`src/rtl/msrh_fpu_wb_merge.sv`:
```
// FPU writeback merge: folds the fixed-latency short path (FMV/FSGNJ) and the
// in-order, untagged fpnew long path onto one register write port and one
// done port. Long-path tags are queued at issue; losing short results wait in
// a small collision buffer. A flush converts queued tags into a discard count
// so that results still inside fpnew are dropped silently.
module msrh_fpu_wb_merge #(
   parameter int unsigned XLEN          = 64,
   parameter int unsigned RNID_W        = 7,
   parameter int unsigned RV_ENTRY_SIZE = 32,
   parameter int unsigned LONG_DEPTH    = 8,
   parameter int unsigned BUF_DEPTH     = 4
) (
   input  logic                     i_clk,
   input  logic                     i_reset,
   input  logic                     i_short_valid,
   input  logic                     i_short_wr,
   input  logic [RNID_W-1:0]        i_short_rnid,
   input  logic [RV_ENTRY_SIZE-1:0] i_short_index,
   input  logic [XLEN-1:0]          i_short_data,
   input  logic                     i_long_issue_valid,
   input  logic                     i_long_issue_wr,
   input  logic [RNID_W-1:0]        i_long_issue_rnid,
   input  logic [RV_ENTRY_SIZE-1:0] i_long_issue_index,
   input  logic                     i_long_res_valid,
   input  logic [XLEN-1:0]          i_long_res_data,
   input  logic [4:0]               i_long_res_fflags,
   input  logic                     i_flush,
   output logic                     o_stall,
   output logic                     o_wr_valid,
   output logic [RNID_W-1:0]        o_wr_rnid,
   output logic [XLEN-1:0]          o_wr_data,
   output logic                     o_done,
   output logic [RV_ENTRY_SIZE-1:0] o_done_index,
   output logic                     o_fflags_valid,
   output logic [4:0]               o_fflags,
   output logic                     o_err_overflow,
   output logic                     o_err_underflow
);

   localparam int unsigned LPTR_W   = $clog2(LONG_DEPTH);
   localparam int unsigned BPTR_W   = $clog2(BUF_DEPTH);
   localparam int unsigned LCNT_W   = LPTR_W + 1;
   localparam int unsigned BCNT_W   = BPTR_W + 1;
   // Discard headroom: one full tag FIFO beyond what a single flush can add.
   localparam int unsigned DISC_W   = $clog2(2 * LONG_DEPTH);
   localparam int unsigned DISC_MAX = 2 * LONG_DEPTH - 1;

   typedef struct packed {
      logic                     wr;
      logic [RNID_W-1:0]        rnid;
      logic [RV_ENTRY_SIZE-1:0] index;
   } tag_t;

   typedef struct packed {
      logic                     wr;
      logic [RNID_W-1:0]        rnid;
      logic [RV_ENTRY_SIZE-1:0] index;
      logic [XLEN-1:0]          data;
   } ent_t;

   // Storage (no reset needed: validity is carried by the counts)
   tag_t tag_mem_q [LONG_DEPTH];
   ent_t buf_mem_q [BUF_DEPTH];

   logic [LPTR_W-1:0] tag_rp_q, tag_rp_d, tag_wp_q, tag_wp_d;
   logic [LCNT_W-1:0] tag_cnt_q, tag_cnt_d;
   logic [BPTR_W-1:0] buf_rp_q, buf_rp_d, buf_wp_q, buf_wp_d;
   logic [BCNT_W-1:0] buf_cnt_q, buf_cnt_d;
   logic [DISC_W-1:0] disc_q, disc_d;
   logic [DISC_W:0]   disc_sum;

   logic                     wr_valid_q, wr_valid_d;
   logic [RNID_W-1:0]        wr_rnid_q, wr_rnid_d;
   logic [XLEN-1:0]          wr_data_q, wr_data_d;
   logic                     done_q, done_d;
   logic [RV_ENTRY_SIZE-1:0] done_index_q, done_index_d;
   logic                     ffv_q, ffv_d;
   logic [4:0]               ff_q, ff_d;
   logic                     ovf_q, ovf_d;
   logic                     und_q, und_d;

   tag_t tag_head;
   ent_t buf_head;
   ent_t short_ent;

   logic res_discard, res_pop, res_under;
   logic long_win, buf_pop, short_direct, short_push_req;
   logic buf_full, buf_push, buf_ovf;
   logic tag_full, tag_push_req, tag_push, tag_ovf;

   assign tag_head  = tag_mem_q[tag_rp_q];
   assign buf_head  = buf_mem_q[buf_rp_q];
   assign short_ent = '{wr: i_short_wr, rnid: i_short_rnid,
                        index: i_short_index, data: i_short_data};

   assign tag_full = (tag_cnt_q == LCNT_W'(LONG_DEPTH));
   assign buf_full = (buf_cnt_q == BCNT_W'(BUF_DEPTH));

   // Long result disposition; applies in flush cycles too
   assign res_discard = i_long_res_valid && (disc_q != '0);
   assign res_pop     = i_long_res_valid && (disc_q == '0) && (tag_cnt_q != '0);
   assign res_under   = i_long_res_valid && (disc_q == '0) && (tag_cnt_q == '0);

   // Arbitration: surviving long result, then buffer head, then direct short
   assign long_win       = res_pop && !i_flush;
   assign buf_pop        = !i_flush && !long_win && (buf_cnt_q != '0);
   assign short_push_req = i_short_valid && !i_flush && (long_win || (buf_cnt_q != '0));
   assign short_direct   = i_short_valid && !i_flush && !long_win && (buf_cnt_q == '0);
   assign buf_push       = short_push_req && (!buf_full || buf_pop);
   assign buf_ovf        = short_push_req && buf_full && !buf_pop;

   assign tag_push_req = i_long_issue_valid && !i_flush;
   assign tag_push     = tag_push_req && (!tag_full || res_pop);
   assign tag_ovf      = tag_push_req && tag_full && !res_pop;

   assign o_stall = (buf_cnt_q >= BCNT_W'(BUF_DEPTH - 1)) ||
                    (tag_cnt_q >= LCNT_W'(LONG_DEPTH - 1));

   // Queue pointer/count and discard counter next-state
   always_comb begin
      tag_rp_d  = tag_rp_q;
      tag_wp_d  = tag_wp_q;
      tag_cnt_d = tag_cnt_q;
      buf_rp_d  = buf_rp_q;
      buf_wp_d  = buf_wp_q;
      buf_cnt_d = buf_cnt_q;
      disc_d    = disc_q;
      // Tags still queued at flush become results to drop; a pop this cycle
      // consumes one of them first.
      disc_sum  = {1'b0, disc_q} - (DISC_W+1)'(res_discard)
                  + (DISC_W+1)'(tag_cnt_q) - (DISC_W+1)'(res_pop);
      if (i_flush) begin
         tag_rp_d  = '0;
         tag_wp_d  = '0;
         tag_cnt_d = '0;
         buf_rp_d  = '0;
         buf_wp_d  = '0;
         buf_cnt_d = '0;
         if (disc_sum > (DISC_W+1)'(DISC_MAX)) begin
            disc_d = DISC_W'(DISC_MAX);
         end else begin
            disc_d = disc_sum[DISC_W-1:0];
         end
      end else begin
         disc_d = disc_q - DISC_W'(res_discard);
         if (res_pop)  tag_rp_d = tag_rp_q + LPTR_W'(1);
         if (tag_push) tag_wp_d = tag_wp_q + LPTR_W'(1);
         tag_cnt_d = tag_cnt_q + LCNT_W'(tag_push) - LCNT_W'(res_pop);
         if (buf_pop)  buf_rp_d = buf_rp_q + BPTR_W'(1);
         if (buf_push) buf_wp_d = buf_wp_q + BPTR_W'(1);
         buf_cnt_d = buf_cnt_q + BCNT_W'(buf_push) - BCNT_W'(buf_pop);
      end
   end

   // Output register next-state: winner selection, hold payload when idle
   always_comb begin
      wr_valid_d   = 1'b0;
      done_d       = 1'b0;
      ffv_d        = 1'b0;
      ff_d         = '0;
      wr_rnid_d    = wr_rnid_q;
      wr_data_d    = wr_data_q;
      done_index_d = done_index_q;
      if (long_win) begin
         wr_valid_d   = tag_head.wr;
         wr_rnid_d    = tag_head.rnid;
         wr_data_d    = i_long_res_data;
         done_d       = 1'b1;
         done_index_d = tag_head.index;
         ffv_d        = 1'b1;
         ff_d         = i_long_res_fflags;
      end else if (buf_pop) begin
         wr_valid_d   = buf_head.wr;
         wr_rnid_d    = buf_head.rnid;
         wr_data_d    = buf_head.data;
         done_d       = 1'b1;
         done_index_d = buf_head.index;
      end else if (short_direct) begin
         wr_valid_d   = i_short_wr;
         wr_rnid_d    = i_short_rnid;
         wr_data_d    = i_short_data;
         done_d       = 1'b1;
         done_index_d = i_short_index;
      end
      ovf_d = ovf_q | buf_ovf | tag_ovf;
      und_d = und_q | res_under;
   end

   // Control and output state registers with synchronous reset
   always_ff @(posedge i_clk) begin
      if (i_reset) begin
         tag_rp_q     <= '0;
         tag_wp_q     <= '0;
         tag_cnt_q    <= '0;
         buf_rp_q     <= '0;
         buf_wp_q     <= '0;
         buf_cnt_q    <= '0;
         disc_q       <= '0;
         wr_valid_q   <= 1'b0;
         wr_rnid_q    <= '0;
         wr_data_q    <= '0;
         done_q       <= 1'b0;
         done_index_q <= '0;
         ffv_q        <= 1'b0;
         ff_q         <= '0;
         ovf_q        <= 1'b0;
         und_q        <= 1'b0;
      end else begin
         tag_rp_q     <= tag_rp_d;
         tag_wp_q     <= tag_wp_d;
         tag_cnt_q    <= tag_cnt_d;
         buf_rp_q     <= buf_rp_d;
         buf_wp_q     <= buf_wp_d;
         buf_cnt_q    <= buf_cnt_d;
         disc_q       <= disc_d;
         wr_valid_q   <= wr_valid_d;
         wr_rnid_q    <= wr_rnid_d;
         wr_data_q    <= wr_data_d;
         done_q       <= done_d;
         done_index_q <= done_index_d;
         ffv_q        <= ffv_d;
         ff_q         <= ff_d;
         ovf_q        <= ovf_d;
         und_q        <= und_d;
      end
   end

   // FIFO storage writes; a write into a full FIFO with a same-cycle pop
   // lands in the slot being read, whose old value is consumed this cycle.
   always_ff @(posedge i_clk) begin
      if (!i_reset && tag_push) begin
         tag_mem_q[tag_wp_q] <= '{wr: i_long_issue_wr, rnid: i_long_issue_rnid,
                                  index: i_long_issue_index};
      end
      if (!i_reset && buf_push) begin
         buf_mem_q[buf_wp_q] <= short_ent;
      end
   end

   assign o_wr_valid      = wr_valid_q;
   assign o_wr_rnid       = wr_rnid_q;
   assign o_wr_data       = wr_data_q;
   assign o_done          = done_q;
   assign o_done_index    = done_index_q;
   assign o_fflags_valid  = ffv_q;
   assign o_fflags        = ff_q;
   assign o_err_overflow  = ovf_q;
   assign o_err_underflow = und_q;

endmodule

```
`config.mk`:
```
export PLATFORM = ihp-sg13g2
export DESIGN_NAME = msrh_fpu_wb_merge
export DESIGN_NICKNAME = d
export VERILOG_FILES = /design/src/rtl/msrh_fpu_wb_merge.sv
export SDC_FILE = /design/constraint.sdc
export NUM_CORES = 1
export LEC_CHECK = 0
export BUFFER_PORTS_ARGS = -buffer_cell sg13g2_buf_2
export CORE_MARGIN = 17
export CORE_UTILIZATION = 56
export CTS_CLUSTER_DIAMETER = 150
export DETAILED_ROUTE_END_ITERATION = 7
export PLACE_DENSITY_LB_ADDON = 0.1
export SLEW_MARGIN = 20
export SYNTH_ARGS = -nofsm -noshare
export SYNTH_HDL_FRONTEND = slang
export SYNTH_SLANG_ARGS = --single-unit
```
`constraint.sdc`:
```
create_clock -name i_clk -period 2.3 [get_ports i_clk]
set_input_delay 0.23 -clock i_clk [delete_from_list [all_inputs] [get_ports i_clk]]
set_output_delay 0.23 -clock i_clk [all_outputs]
set_load 0.02 [all_outputs]
```
==> results of run 1 <==
==> sequential cells by signal, indices dropped and copies added, names as in the netlist, 2 cells and up, named ones only <==
signal	count
o_fflags	5
disc_q	4
o_wr_rnid	7
o_done_index	32
tag_mem_q	320
buf_wp_q	2
tag_wp_q	3
tag_rp_q	3
buf_cnt_q	3
tag_cnt_q	4
o_wr_data	64
buf_mem_q	416
buf_rp_q	2
==> metal layers <==
metal / wire [µm] / GRT usage, % / up-vias / part of all wire [%]
Metal5: 0 / 0 / - / 0
Metal2: 71930 / 25.40 / 11430 / 52
Metal4: 1616 / 0.06740 / 0 / 1.2
Metal3: 63880 / 18.62 / 225 / 46
Metal1: - / - / 13540 / -
==> area by class of cell <==
type	instances	area, µm²	share of cell area [%]
tie	875	6350	7.079
antenna	1	5.443	0.006067
inverter	42	228.6	0.2548
sequential	875	42870	47.78
multi-input combinational	1734	28230	31.47
timing repair buffer	692	6133	6.836
clock buffer	130	5897	6.573
==> cells by family (layout without fill, tap and decap cells) <==
group | Yosys count | after routing
mux | 971 | 971
flops | 875 | 875
buf+inv | 439 | 864
simple gates | 387 | 387
compound gates | 360 | 360
xor+xnor | 16 | 16
other cells | 1 | 876
==> cells in the mapped netlist, drive strengths merged (7+ instances only) <==
cell	n
dfrbpq	875
mux2	787
buf	397
o21ai	198
mux4	184
nor2	171
a21oi	82
nand3	69
a22oi	63
inv	42
nor3	37
nand2b	36
nand2	26
and2	18
a21o	13
xnor2	11
nand4	7
==> final timing paths <==
| kind | start | end | slack (ps) | cells after the start |
|---|---|---|---|---|
| max | disc_q[2] | buf_mem_q[1][73] | 240 | 8 |
| min | i_long_res_data[9] | o_wr_data[9] | 100 | 3 |
| max reg2reg | disc_q[2] | buf_mem_q[1][73] | 240 | 8 |
| min reg2reg | o_wr_data[32] | o_wr_data[32] | 280 | 2 |
==> power by group through the flow <==
| stage | sequential [mW] | clock [mW] | combinational [mW] |
|---|---|---|---|
| final | 22.1 | 12.6 | 2.24 |
| after global routing | 22.1 | 13.2 | 2.46 |
| after CTS | 22.1 | 12.7 | 2.23 |
| after detailed placement | 22.2 | 0 | 2.20 |
| after global placement | 22.2 | 0 | 2.19 |
| after floorplan | 22.2 | 0 | 1.58 |
==> critical path, cell delays in order (launching register included) <==
cell             delay (ps)
sg13g2_dfrbpq_1         240
sg13g2_or4_1            280
sg13g2_nor3_2           170
sg13g2_xnor2_1          110
sg13g2_a21oi_2          160
sg13g2_nand4_1          270
sg13g2_buf_1            270
sg13g2_buf_1            250
sg13g2_mux2_1           180
==> stage by stage <==
step | setup WS, ps | instances | area, µm²
5_1_grt | 97.82 | 4348 | 89710
3_5_place_dp | 281.4 | 4210 | 83680
3_3_place_gp | 277.0 | 4210 | 83680
6_report | 240.6 | 4349 | 89710
2_1_floorplan | 645.0 | 3923 | 81970
4_1_cts | 278.2 | 4345 | 89660
==> run_results.csv, run 1 <==
group,metric,value,unit
logic_synthesis,yosys-mux-area-fraction,28.15,%
outcome,violations,"max-fanout violations",
floorplan,top_level_i_o_count,333,
cts,path_clk_slew,20,ps
floorplan,die_area,0.1612,mm²
floorplan,core_area,0.1331,mm²
global_routing,antenna_violations_before_repair,0,
logic_synthesis,synth_compound_area_share,4.572,%
layout,post-route-util,67.41,%
place,place.gp.congestion,0.4821,
cts,post_cts_hold_buffer_count,5,
floorplan,dieHeight,401.5,µm
logic_synthesis,synth_top_flop_cell,"sg13g2_dfrbpq_1",
power,cellLeakagePower,3332,nW
detailed_routing,antenna_left,0,
global_routing,wire_length_of_the_first_global_routing_pass,205700,µm
sta,finalHoldWorstSlack,96.04,ps
cts,clock_tree.root_cell,"sg13g2_buf_16",
floorplan,die_width,401.5,µm
global_routing,grt_start_max_net_pins,17,
sta,post-route-min-period,2059,ps
hold_path,holdCritPathClass,"in2reg",
place,io_buffer_count,332,
worst_setup_path,start_kind,"flop",
power,p_int,31.13,mW
sta,clock-skew-final,11.73,ps
cts,cts_resized,0,
layout,n_fill_cell,5833,
logic_synthesis,synth.yosys.seq_area_share,56.69,%
detailed_routing,drc_errors,0,
logic_synthesis,instance_count_of_the_mapped_netlist,3049,
worst_setup_path,timing.setup.critical_path_class,"reg2reg",
place,dp_hpwl,105600,µm
sta,unrepaired_setup_endpoints_after_global_routing,"false",
global_routing,vias_in_the_first_global_route,27750,
sta,maxClockFrequency,485.6,MHz
sta,finalHoldViolations,0,
power,power-per-cell-area,411.1,mW/mm²
cts,tritoncts,"built",
logic_synthesis,synthesis.yosys.warnings,1,
power,pwr-share-comb,6.1,%
layout,design.final.nets,4566,
cts,cts_sinks,875,
logic_synthesis,netlist_area,0.07562,mm²
detailed_routing,drt_iter0_drc,983,
run,maxCapViolCount,0,
logic_synthesis,synth-xor-area-share,0.3071,%
detailed_routing,totalWireLength,137400,µm
floorplan,std_cell_rows,96,
floorplan,nWellTaps,0,
logic_synthesis,synth.ff_latch_count,875,
logic_synthesis,ys_top_cells_by_area,"sg13g2_dfrbpq_1 57%, sg13g2_mux2_1 19%, sg13g2_mux4_1 9.3%",
floorplan,start_util,56.83,%
logic_synthesis,post-synth-top-area-cell,"sg13g2_dfrbpq_1",
sta,drv_slew,0,
logic_synthesis,synth-simple-area-share,4.297,%
sta,fanout_violations,1,
global_routing,global_route.overflow_total,0,
logic_synthesis,syn-mean-instance-area,24.80,µm²
power,p_seq_share,59.8,%
cts,post_cts.repair.setup_buffers,0,
power,power.switching_fraction,15.57,%
logic_synthesis,synth_comb_area_leader,"multiplexers",
detailed_routing,routedWlPerCell,31.60,µm
sta,setup_violations,0,
sta,final.period_utilization,89.54,%
worst_setup_path,critPathRequiredTime,2530,ps
outcome,status,"finished, violations left",
cts,worst_skew_pair_later_pin_latency,360,ps
logic_synthesis,yosys_cell_types,35,
worst_setup_path,arrival,2290,ps
sta,timing_worst_slew_pin_value,450.2,ps
sta,setup-tns-final,0,ps
layout,final_cell_mix,"875 x sg13g2_dfrbpq_1, 875 x sg13g2_tiehi, 787 x sg13g2_mux2_1",
logic_synthesis,netlist.area_leader.share,56.69,%
cts,clock_path_buffers,3,
worst_setup_path,crit_fanout,8,
power,irDropWorstVdd,13.48,mV
sta,relSlewSlack,82.05,%
worst_setup_path,worst_setup_path_end_kind,"flop",
power,power_switching,5.744,mW
cts,cts_inserted_buffers,127,
detailed_routing,via_per_inst,5.793,
global_routing,tot_gr_track_use,10.88,%
layout,share_of_cells_above_drive_strength_1,12.47,%
detailed_routing,detailroute.via_count,25190,
detailed_routing,drt_first_pass_iters,5,
cts,htree_num_levels,4,
power,clk_network_pwr_share,34.1,%
power,total_power,36.88,mW
layout,syn_to_final_growth,18.63,%
No activity file was read; power rests on OpenSTA's default activity.
==> inputs of run 2 (changes only) <==
- CORE_UTILIZATION: 56 -> 54
- clock period: 2.3 -> 1.73 ns (I/O delays scaled with it)
==> run 2 against run 1 <==
  * The flow still finishes with violations (max-fanout violations)
  * Clock-buffer cell count stayed put
  * Global-route usage is 0.19 points lower
  * Worst setup slack worse by 130 ps
  * Via count is 2.6% higher
  * Critical path type unchanged
  * Largest power group unchanged
==> run_results.csv, run 2 (synthesized netlist as in run 1, its figures left out) <==
group,metric,value,unit
outcome,status,"finished, violations left",
outcome,violations,"max-fanout violations",
cts,worst_skew_pair_later_pin_latency,350,ps
power,cellLeakagePower,3525,nW
layout,post-route-util,67.38,%
cts,clock_path_buffers,3,
power,p_seq_share,59.6,%
detailed_routing,detail_route.wirelength.metal2,73840,µm
worst_setup_path,series_of_cell_instances_along_the_critical_path,"buf_1, nor4_2, nand2_2, nand2_2, nand3b_1, buf_2, nor3_2, buf_4, buf_1, mux2_1",
place,placement.cell_area,0.08526,mm²
cts,cts_sinks,875,
global_routing,global_route.overflow_total,0,
sta,finalHoldWorstSlack,61.78,ps
layout,design.final.nets,4744,
cts,clock_tree.root_cell,"sg13g2_buf_16",
layout,fin_area,0.09333,mm²
worst_setup_path,regToRegStartpoint,"disc_q[2]",
detailed_routing,totalWireLength,139500,µm
worst_setup_path,start_kind,"flop",
worst_setup_path,worst_setup_path_end_kind,"flop",
layout,largest_reg_flops,416,
worst_setup_path,crit_fanout,6,
floorplan,top_level_i_o_count,333,
power,total_power,49.20,mW
power,power-per-cell-area,527.2,mW/mm²
floorplan,nWellTaps,0,
floorplan,start_util,54.60,%
run,maxCapViolCount,0,
layout,registers.top_by_ff_count,"buf_mem_q",
sta,setup_violations,0,
global_routing,grt_start_max_net_pins,17,
detailed_routing,dr_wl_metal4,2045,µm
detailed_routing,drc_errors,0,
place,place.gp.congestion,0.4791,
worst_setup_path,timing.setup.critical_path_class,"reg2reg",
hold_path,worst_hold_path.num_cells,2,
worst_setup_path,reg2regPathDepth,10,
sta,clock-skew-final,13.78,ps
worst_setup_path,r2r-end,"tag_mem_q[1][32]",
cts,path_clk_slew,30,ps
layout,number_of_non_filler_instances_in_the_completed_layout,4533,
power,p_int,41.56,mW
sta,timing_worst_slew_pin_value,428.1,ps
power,power.switching_fraction,15.53,%
worst_setup_path,worst_path_largest_cell_delay,210,ps
detailed_routing,route.metal3.wl,63630,µm
worst_setup_path,critical_path.n_buffers_inverters,4,
power,power_switching,7.642,mW
sta,drv_slew,0,
sta,relSlewSlack,82.93,%
global_routing,antenna_violations_before_repair,0,
floorplan,core_area,0.1385,mm²
layout,share_of_cells_above_drive_strength_1,15.42,%
detailed_routing,detailroute.via_count,25850,
worst_setup_path,cell_class_contributing_the_biggest_share_of_worst_path_delay,"simple AND/OR/NAND/NOR gates",
detailed_routing,routedWlPerCell,30.78,µm
floorplan,dieHeight,408.2,µm
layout,syn_to_final_growth,23.42,%
detailed_routing,drt_iter0_drc,1058,
power,pwr-share-comb,6.4,%
floorplan,die_width,408.2,µm
floorplan,std_cell_rows,98,
cts,htree_num_levels,4,
detailed_routing,drt_first_pass_iters,5,
place,dp_hpwl,106100,µm
place,dpl.cell_count,4267,
global_routing,wire_length_of_the_first_global_routing_pass,210000,µm
global_routing,vias_in_the_first_global_route,28430,
detailed_routing,via_per_inst,5.703,
worst_setup_path,setup.reg_to_reg.worst_slack,110,ps
detailed_routing,antenna_left,0,
cts,tritoncts,"built",
hold_path,worst_hold_startpoint,"i_short_index[20]",
place,io_buffer_count,332,
worst_setup_path,path_depth,10,
sta,final.period_utilization,93.61,%
power,clk_network_pwr_share,34.0,%
worst_setup_path,origin_of_the_worst_setup_path,"disc_q[2]",
hold_path,holdCritPathClass,"in2reg",
cts,cts_inserted_buffers,127,
sta,unrepaired_setup_endpoints_after_global_routing,"true",
sta,fanout_violations,2,
floorplan,die_area,0.1666,mm²
sta,post-route-min-period,1619,ps
worst_setup_path,arrival,1850,ps
power,irDropWorstVdd,10.13,mV
global_routing,tot_gr_track_use,10.69,%
sta,maxClockFrequency,617.5,MHz
worst_setup_path,timing.critical_path.to,"tag_mem_q[1][32]",
layout,final_cell_mix,"875 x sg13g2_dfrbpq_1, 875 x sg13g2_tiehi, 787 x sg13g2_mux2_1",
worst_setup_path,critPathRequiredTime,1960,ps
sta,finalHoldViolations,0,
worst_setup_path,cp_slowest_cell,"sg13g2_nor4_2",
-- run 2: cell types whose count changed in the layout (fill, tap and decap cells not counted), sizes merged --
cell and delta:
dlygate4sd3 +104, buf +74, antennanp +6
-- run 2: power groups by stage --
| stage | clock, mW | combinational, mW | sequential [mW] |
|---|---|---|---|
| floorplan | 0 | 2.10 | 29.5 |
| global placement | 0 | 2.92 | 29.5 |
| detailed placement | 0 | 2.94 | 29.5 |
| CTS | 16.9 | 3.14 | 29.3 |
| global route | 17.5 | 3.48 | 29.4 |
| finish | 16.7 | 3.17 | 29.3 |
-- run 2: stage by stage --
step           setup slack [ps]  TNS [ps]
6_report                  110.5         0
5_1_grt                  -22.28    -189.1
4_1_cts                   3.459         0
3_5_place_dp             -34.60    -75.71
3_3_place_gp              33.71         0
2_1_floorplan             74.97         0
-- run 2: cell type report --
class	instances	area, µm²
fillers	6058	45180
diodes	7	38.10
inverters	42	228.6
clock buffers	130	5897
multi-input cells	1734	28280
tie cells	875	6350
flip-flops and latches	875	42870
repair buffers	870	9674
-- run 2: routing by layer --
metal	vias to the layer above	track usage, %	part of all wire (%)
Metal1	13920	-	-
Metal2	11630	25.27	53
Metal4	2	0.1975	1.5
Metal5	-	0	0.021
Metal3	294	17.95	46
-- run 2: how the worst min path moves through the flow --
stage / end / slack (ps)
floorplan: o_fflags[0] / 260
global placement: o_wr_rnid[4] / 280
detailed placement: o_wr_rnid[3] / 280
CTS: buf_mem_q[3][94] / 0.3
global route: buf_mem_q[0][91] / 2
finish: buf_mem_q[2][84] / 60
-- run 2: what timing repair did --
| item | in CTS | in global routing |
|---|---|---|
| hold buffers | 112 | 0 |
| setup buffers | 0 | 18 |
| endpoints found under the hold margin | 369 | 0 |
| gates resized for setup | 3 | 31 |
| setup endpoints to repair | 23 | 508 |
| pin swaps | 1 | 6 |
==> inputs of run 3 (changes only) <==
- ABC_AREA: unset -> 1
- CORE_MARGIN: 17 -> unset
==> run 3 against run 2 <==
  * The flow finishes with violations (max-fanout violations, negative setup slack)
  * Synthesized area grew 0.48%
  * Global-route usage grew 2.1 points
  * Largest cell class unchanged
  * Sequential share of layout area shrank 4.0 points
  * Register-to-register slack lost 280 ps
  * Clock power is essentially flat
  * Critical path type unchanged
  * Critical endpoint is now buf_mem_q[2][44]
==> run_results.csv, run 3 <==
group,metric,value,unit
layout,final_cell_mix,"1111 x sg13g2_o21ai_1, 875 x sg13g2_tiehi, 874 x sg13g2_dfrbpq_1",
global_routing,global_route.overflow_total,0,
global_routing,vias_in_the_first_global_route,36630,
logic_synthesis,count_leader_synth,"sg13g2_o21ai_1",
logic_synthesis,instance_count_of_the_mapped_netlist,4684,
power,total_power,48.76,mW
floorplan,std_cell_rows,98,
global_routing,globalRoutemetal4Util,0.3224,%
sta,finalHoldViolations,0,
detailed_routing,drt_first_pass_iters,5,
floorplan,dieHeight,410.1,µm
detailed_routing,drt_iter0_drc,2190,
detailed_routing,detailroute.via_count,37600,
worst_setup_path,setup.reg_to_reg.worst_slack,-170,ps
power,power-per-cell-area,476.6,mW/mm²
layout,registers.top_by_ff_count,"buf_mem_q",
global_routing,wire_length_of_the_first_global_routing_pass,256400,µm
worst_setup_path,worst_path_largest_cell_delay,180,ps
hold_path,holdCritPathClass,"in2reg",
worst_setup_path,r2r-end,"buf_mem_q[2][44]",
cts,htree_num_levels,4,
logic_synthesis,synth_top_flop_cell,"sg13g2_dfrbpq_1",
logic_synthesis,synth-simple-area-share,11.65,%
power,irDropWorstVdd,15.88,mV
floorplan,die_width,410.1,µm
worst_setup_path,series_of_cell_instances_along_the_critical_path,"nor2_2, and2_1, inv_2, nor2_2, inv_2, nor2_2, inv_4, nor2_2, inv_8, a21oi_2, nand2_2, buf_2, nor3_2, nand2_2, buf_16, buf_2, buf_8, buf_16, o21ai_1",
hold_path,worst_hold_startpoint,"i_short_index[19]",
worst_setup_path,cp_slowest_cell,"sg13g2_dfrbpq_2",
logic_synthesis,ys_top_cells_by_area,"sg13g2_dfrbpq_1 56%, sg13g2_o21ai_1 13%, sg13g2_nand2_1 8.7%",
detailed_routing,route.metal3.wl,74580,µm
floorplan,nWellTaps,0,
logic_synthesis,netlist.area_leader.share,56.41,%
detailed_routing,detail_route.wirelength.metal2,92310,µm
logic_synthesis,synthesis.yosys.warnings,1,
logic_synthesis,synth-xor-area-share,0.2483,%
power,pwr-share-comb,6.0,%
cts,clock_tree.root_cell,"sg13g2_buf_16",
sta,timing_worst_slew_pin_value,367.6,ps
sta,setup_violations,384,
sta,setup-tns-final,-25490,ps
sta,post-route-min-period,1904,ps
cts,clock_path_buffers,3,
worst_setup_path,timing.setup.critical_path_class,"reg2reg",
global_routing,grt.metal3_usage,20.35,%
worst_setup_path,critical_path.n_buffers_inverters,9,
worst_setup_path,critPathRequiredTime,1960,ps
layout,syn_to_final_growth,34.65,%
sta,finalHoldWorstSlack,73.19,ps
detailed_routing,totalWireLength,173600,µm
outcome,violations,"max-fanout violations, negative setup slack",
sta,final.period_utilization,110.1,%
logic_synthesis,yosys_cell_types,34,
worst_setup_path,reg2regPathDepth,19,
place,dpl.cell_count,6249,
logic_synthesis,synth_commonest_cells,"1111 x sg13g2_o21ai_1, 916 x sg13g2_nand2_1, 875 x sg13g2_dfrbpq_1",
place,dp_hpwl,129100,µm
power,cellLeakagePower,3056,nW
cts,cts_inserted_buffers,127,
cts,path_clk_slew,30,ps
layout,design.final.nets,6787,
logic_synthesis,yosys-mux-area-fraction,1.480,%
detailed_routing,routedWlPerCell,26.43,µm
hold_path,worst_hold_path.num_cells,3,
logic_synthesis,synth_comb_area_leader,"compound AO/OA/AOI/OAI gates",
run,maxCapViolCount,0,
layout,number_of_non_filler_instances_in_the_completed_layout,6569,
power,clk_network_pwr_share,34.5,%
global_routing,tot_gr_track_use,12.76,%
worst_setup_path,crit_fanout,7,
logic_synthesis,netlist_area,0.07599,mm²
logic_synthesis,syn-mean-instance-area,16.22,µm²
worst_setup_path,start_kind,"flop",
sta,maxClockFrequency,525.2,MHz
detailed_routing,dr_wl_metal4,6627,µm
layout,largest_reg_flops,416,
power,p_seq_share,59.4,%
detailed_routing,antenna_left,0,
global_routing,grt_start_max_net_pins,17,
detailed_routing,drc_errors,0,
global_routing,antenna_violations_before_repair,0,
hold_path,whs_endpoint,"buf_mem_q[1][83]",
power,power.switching_fraction,16.56,%
place,place.gp.congestion,0.4858,
logic_synthesis,synth_compound_area_share,21.95,%
layout,post-route-util,73.77,%
logic_synthesis,synth.yosys.seq_area_share,56.41,%
global_routing,most_heavily_used_metal_layer_in_global_routing,"Metal2",
worst_setup_path,worst_setup_path_end_kind,"flop",
floorplan,top_level_i_o_count,333,
worst_setup_path,worst_path_most_repeated_cell,"sg13g2_nor2_2",
worst_setup_path,path_depth,19,
cts,cts_sinks,875,
worst_setup_path,cell_class_contributing_the_biggest_share_of_worst_path_delay,"simple AND/OR/NAND/NOR gates",
sta,fanout_violations,1,
outcome,status,"finished, violations left",
sta,unrepaired_setup_endpoints_after_global_routing,"true",
layout,final_common_cell,"sg13g2_o21ai_1",
logic_synthesis,synth.ff_latch_count,875,
layout,n_antenna_cell,0,
worst_setup_path,regToRegStartpoint,"disc_q[2]",
power,p_int,40.68,mW
sta,drv_slew,0,
cts,worst_skew_pair_later_pin_latency,360,ps
sta,relSlewSlack,85.34,%
cts,tritoncts,"built",
detailed_routing,via_per_inst,5.724,
floorplan,core_area,0.1387,mm²
worst_setup_path,arrival,2130,ps
sta,final_critical_path_setup_slack,-173.9,ps
layout,share_of_cells_above_drive_strength_1,15.27,%
floorplan,start_util,54.79,%
logic_synthesis,post-synth-top-area-cell,"sg13g2_dfrbpq_1",
floorplan,die_area,0.1682,mm²
power,power_switching,8.076,mW
global_routing,grt_util_metal2,31.37,%
sta,clock-skew-final,15.93,ps
place,io_buffer_count,332,
run 3: cell types whose count changed after synthesis, sizes merged, moves of 61 or more:
cell / before / now
nor2: 171 / 110
mux4: 184 / 0
mux2: 787 / 62
inv: 42 / 389
o21ai: 198 / 1111
nand2: 26 / 918
a21oi: 82 / 528
run 3: stage by stage:
stage / worst slack [ps] / cell area [µm²]
after detailed placement: -239.4 / 89600
final: -173.9 / 102300
after global placement: -109.9 / 89570
after CTS: -87.67 / 99390
after floorplan: 71.41 / 82330
after global routing: -285.4 / 102300
run 3: layer usage:
metal | up-vias | part of all wire (%)
Metal5 | - | 0.069
Metal4 | 8 | 3.8
Metal3 | 1023 | 43
Metal2 | 17180 | 53
Metal1 | 19390 | -
run 3: logic make-up (layout without fill, tap and decap cells):
group | count (synthesis) | after routing
mux | 62 | 62
xor+xnor | 13 | 13
other cells | 1 | 875
simple gates | 1175 | 1175
buf+inv | 771 | 1782
compound gates | 1787 | 1787
flops | 875 | 875
run 3: layout make-up:
cell class,count,area [µm²]
repair buffers,1263,17820
flip-flops and latches,875,42870
clock buffers,130,5897
multi-input cells,3037,27230
inverters,389,2154
tie cells,875,6350
fillers,5978,36380
run 3: worst max path at each step:
stage                         to  slack [ps]      start
6_report        buf_mem_q[2][44]        -170  disc_q[2]
5_1_grt         buf_mem_q[2][44]        -290  disc_q[2]
4_1_cts        buf_mem_q[0][102]         -90  disc_q[3]
3_5_place_dp    buf_mem_q[3][80]        -240  disc_q[2]
3_3_place_gp    buf_mem_q[1][68]        -110  disc_q[3]
2_1_floorplan   buf_mem_q[1][67]          70  disc_q[2]
run 3: repair_timing:
action,CTS,global route
hold buffers,106,4
setup endpoints to repair,354,761
endpoints found under the hold margin,81,4
pin swaps,10,26
setup buffers,39,51
gates cloned,0,0
resized for setup,174,296
run 3: worst register-to-register path: cells and delay by family, from the launching register on:
kind	cells	stage delay, ps
simple gates	8	820
buf+inv	9	630
flops	1	180
compound gates	2	160
run 3: power by group through the flow:
stage	Combinational [mW]	Sequential, mW	Clock [mW]
floorplan	1.52	29.2	0
CTS	2.80	29.0	16.9
global placement	2.58	29.2	0
detailed placement	2.63	29.2	0
finish	2.94	29.0	16.8
global route	3.28	29.0	17.6
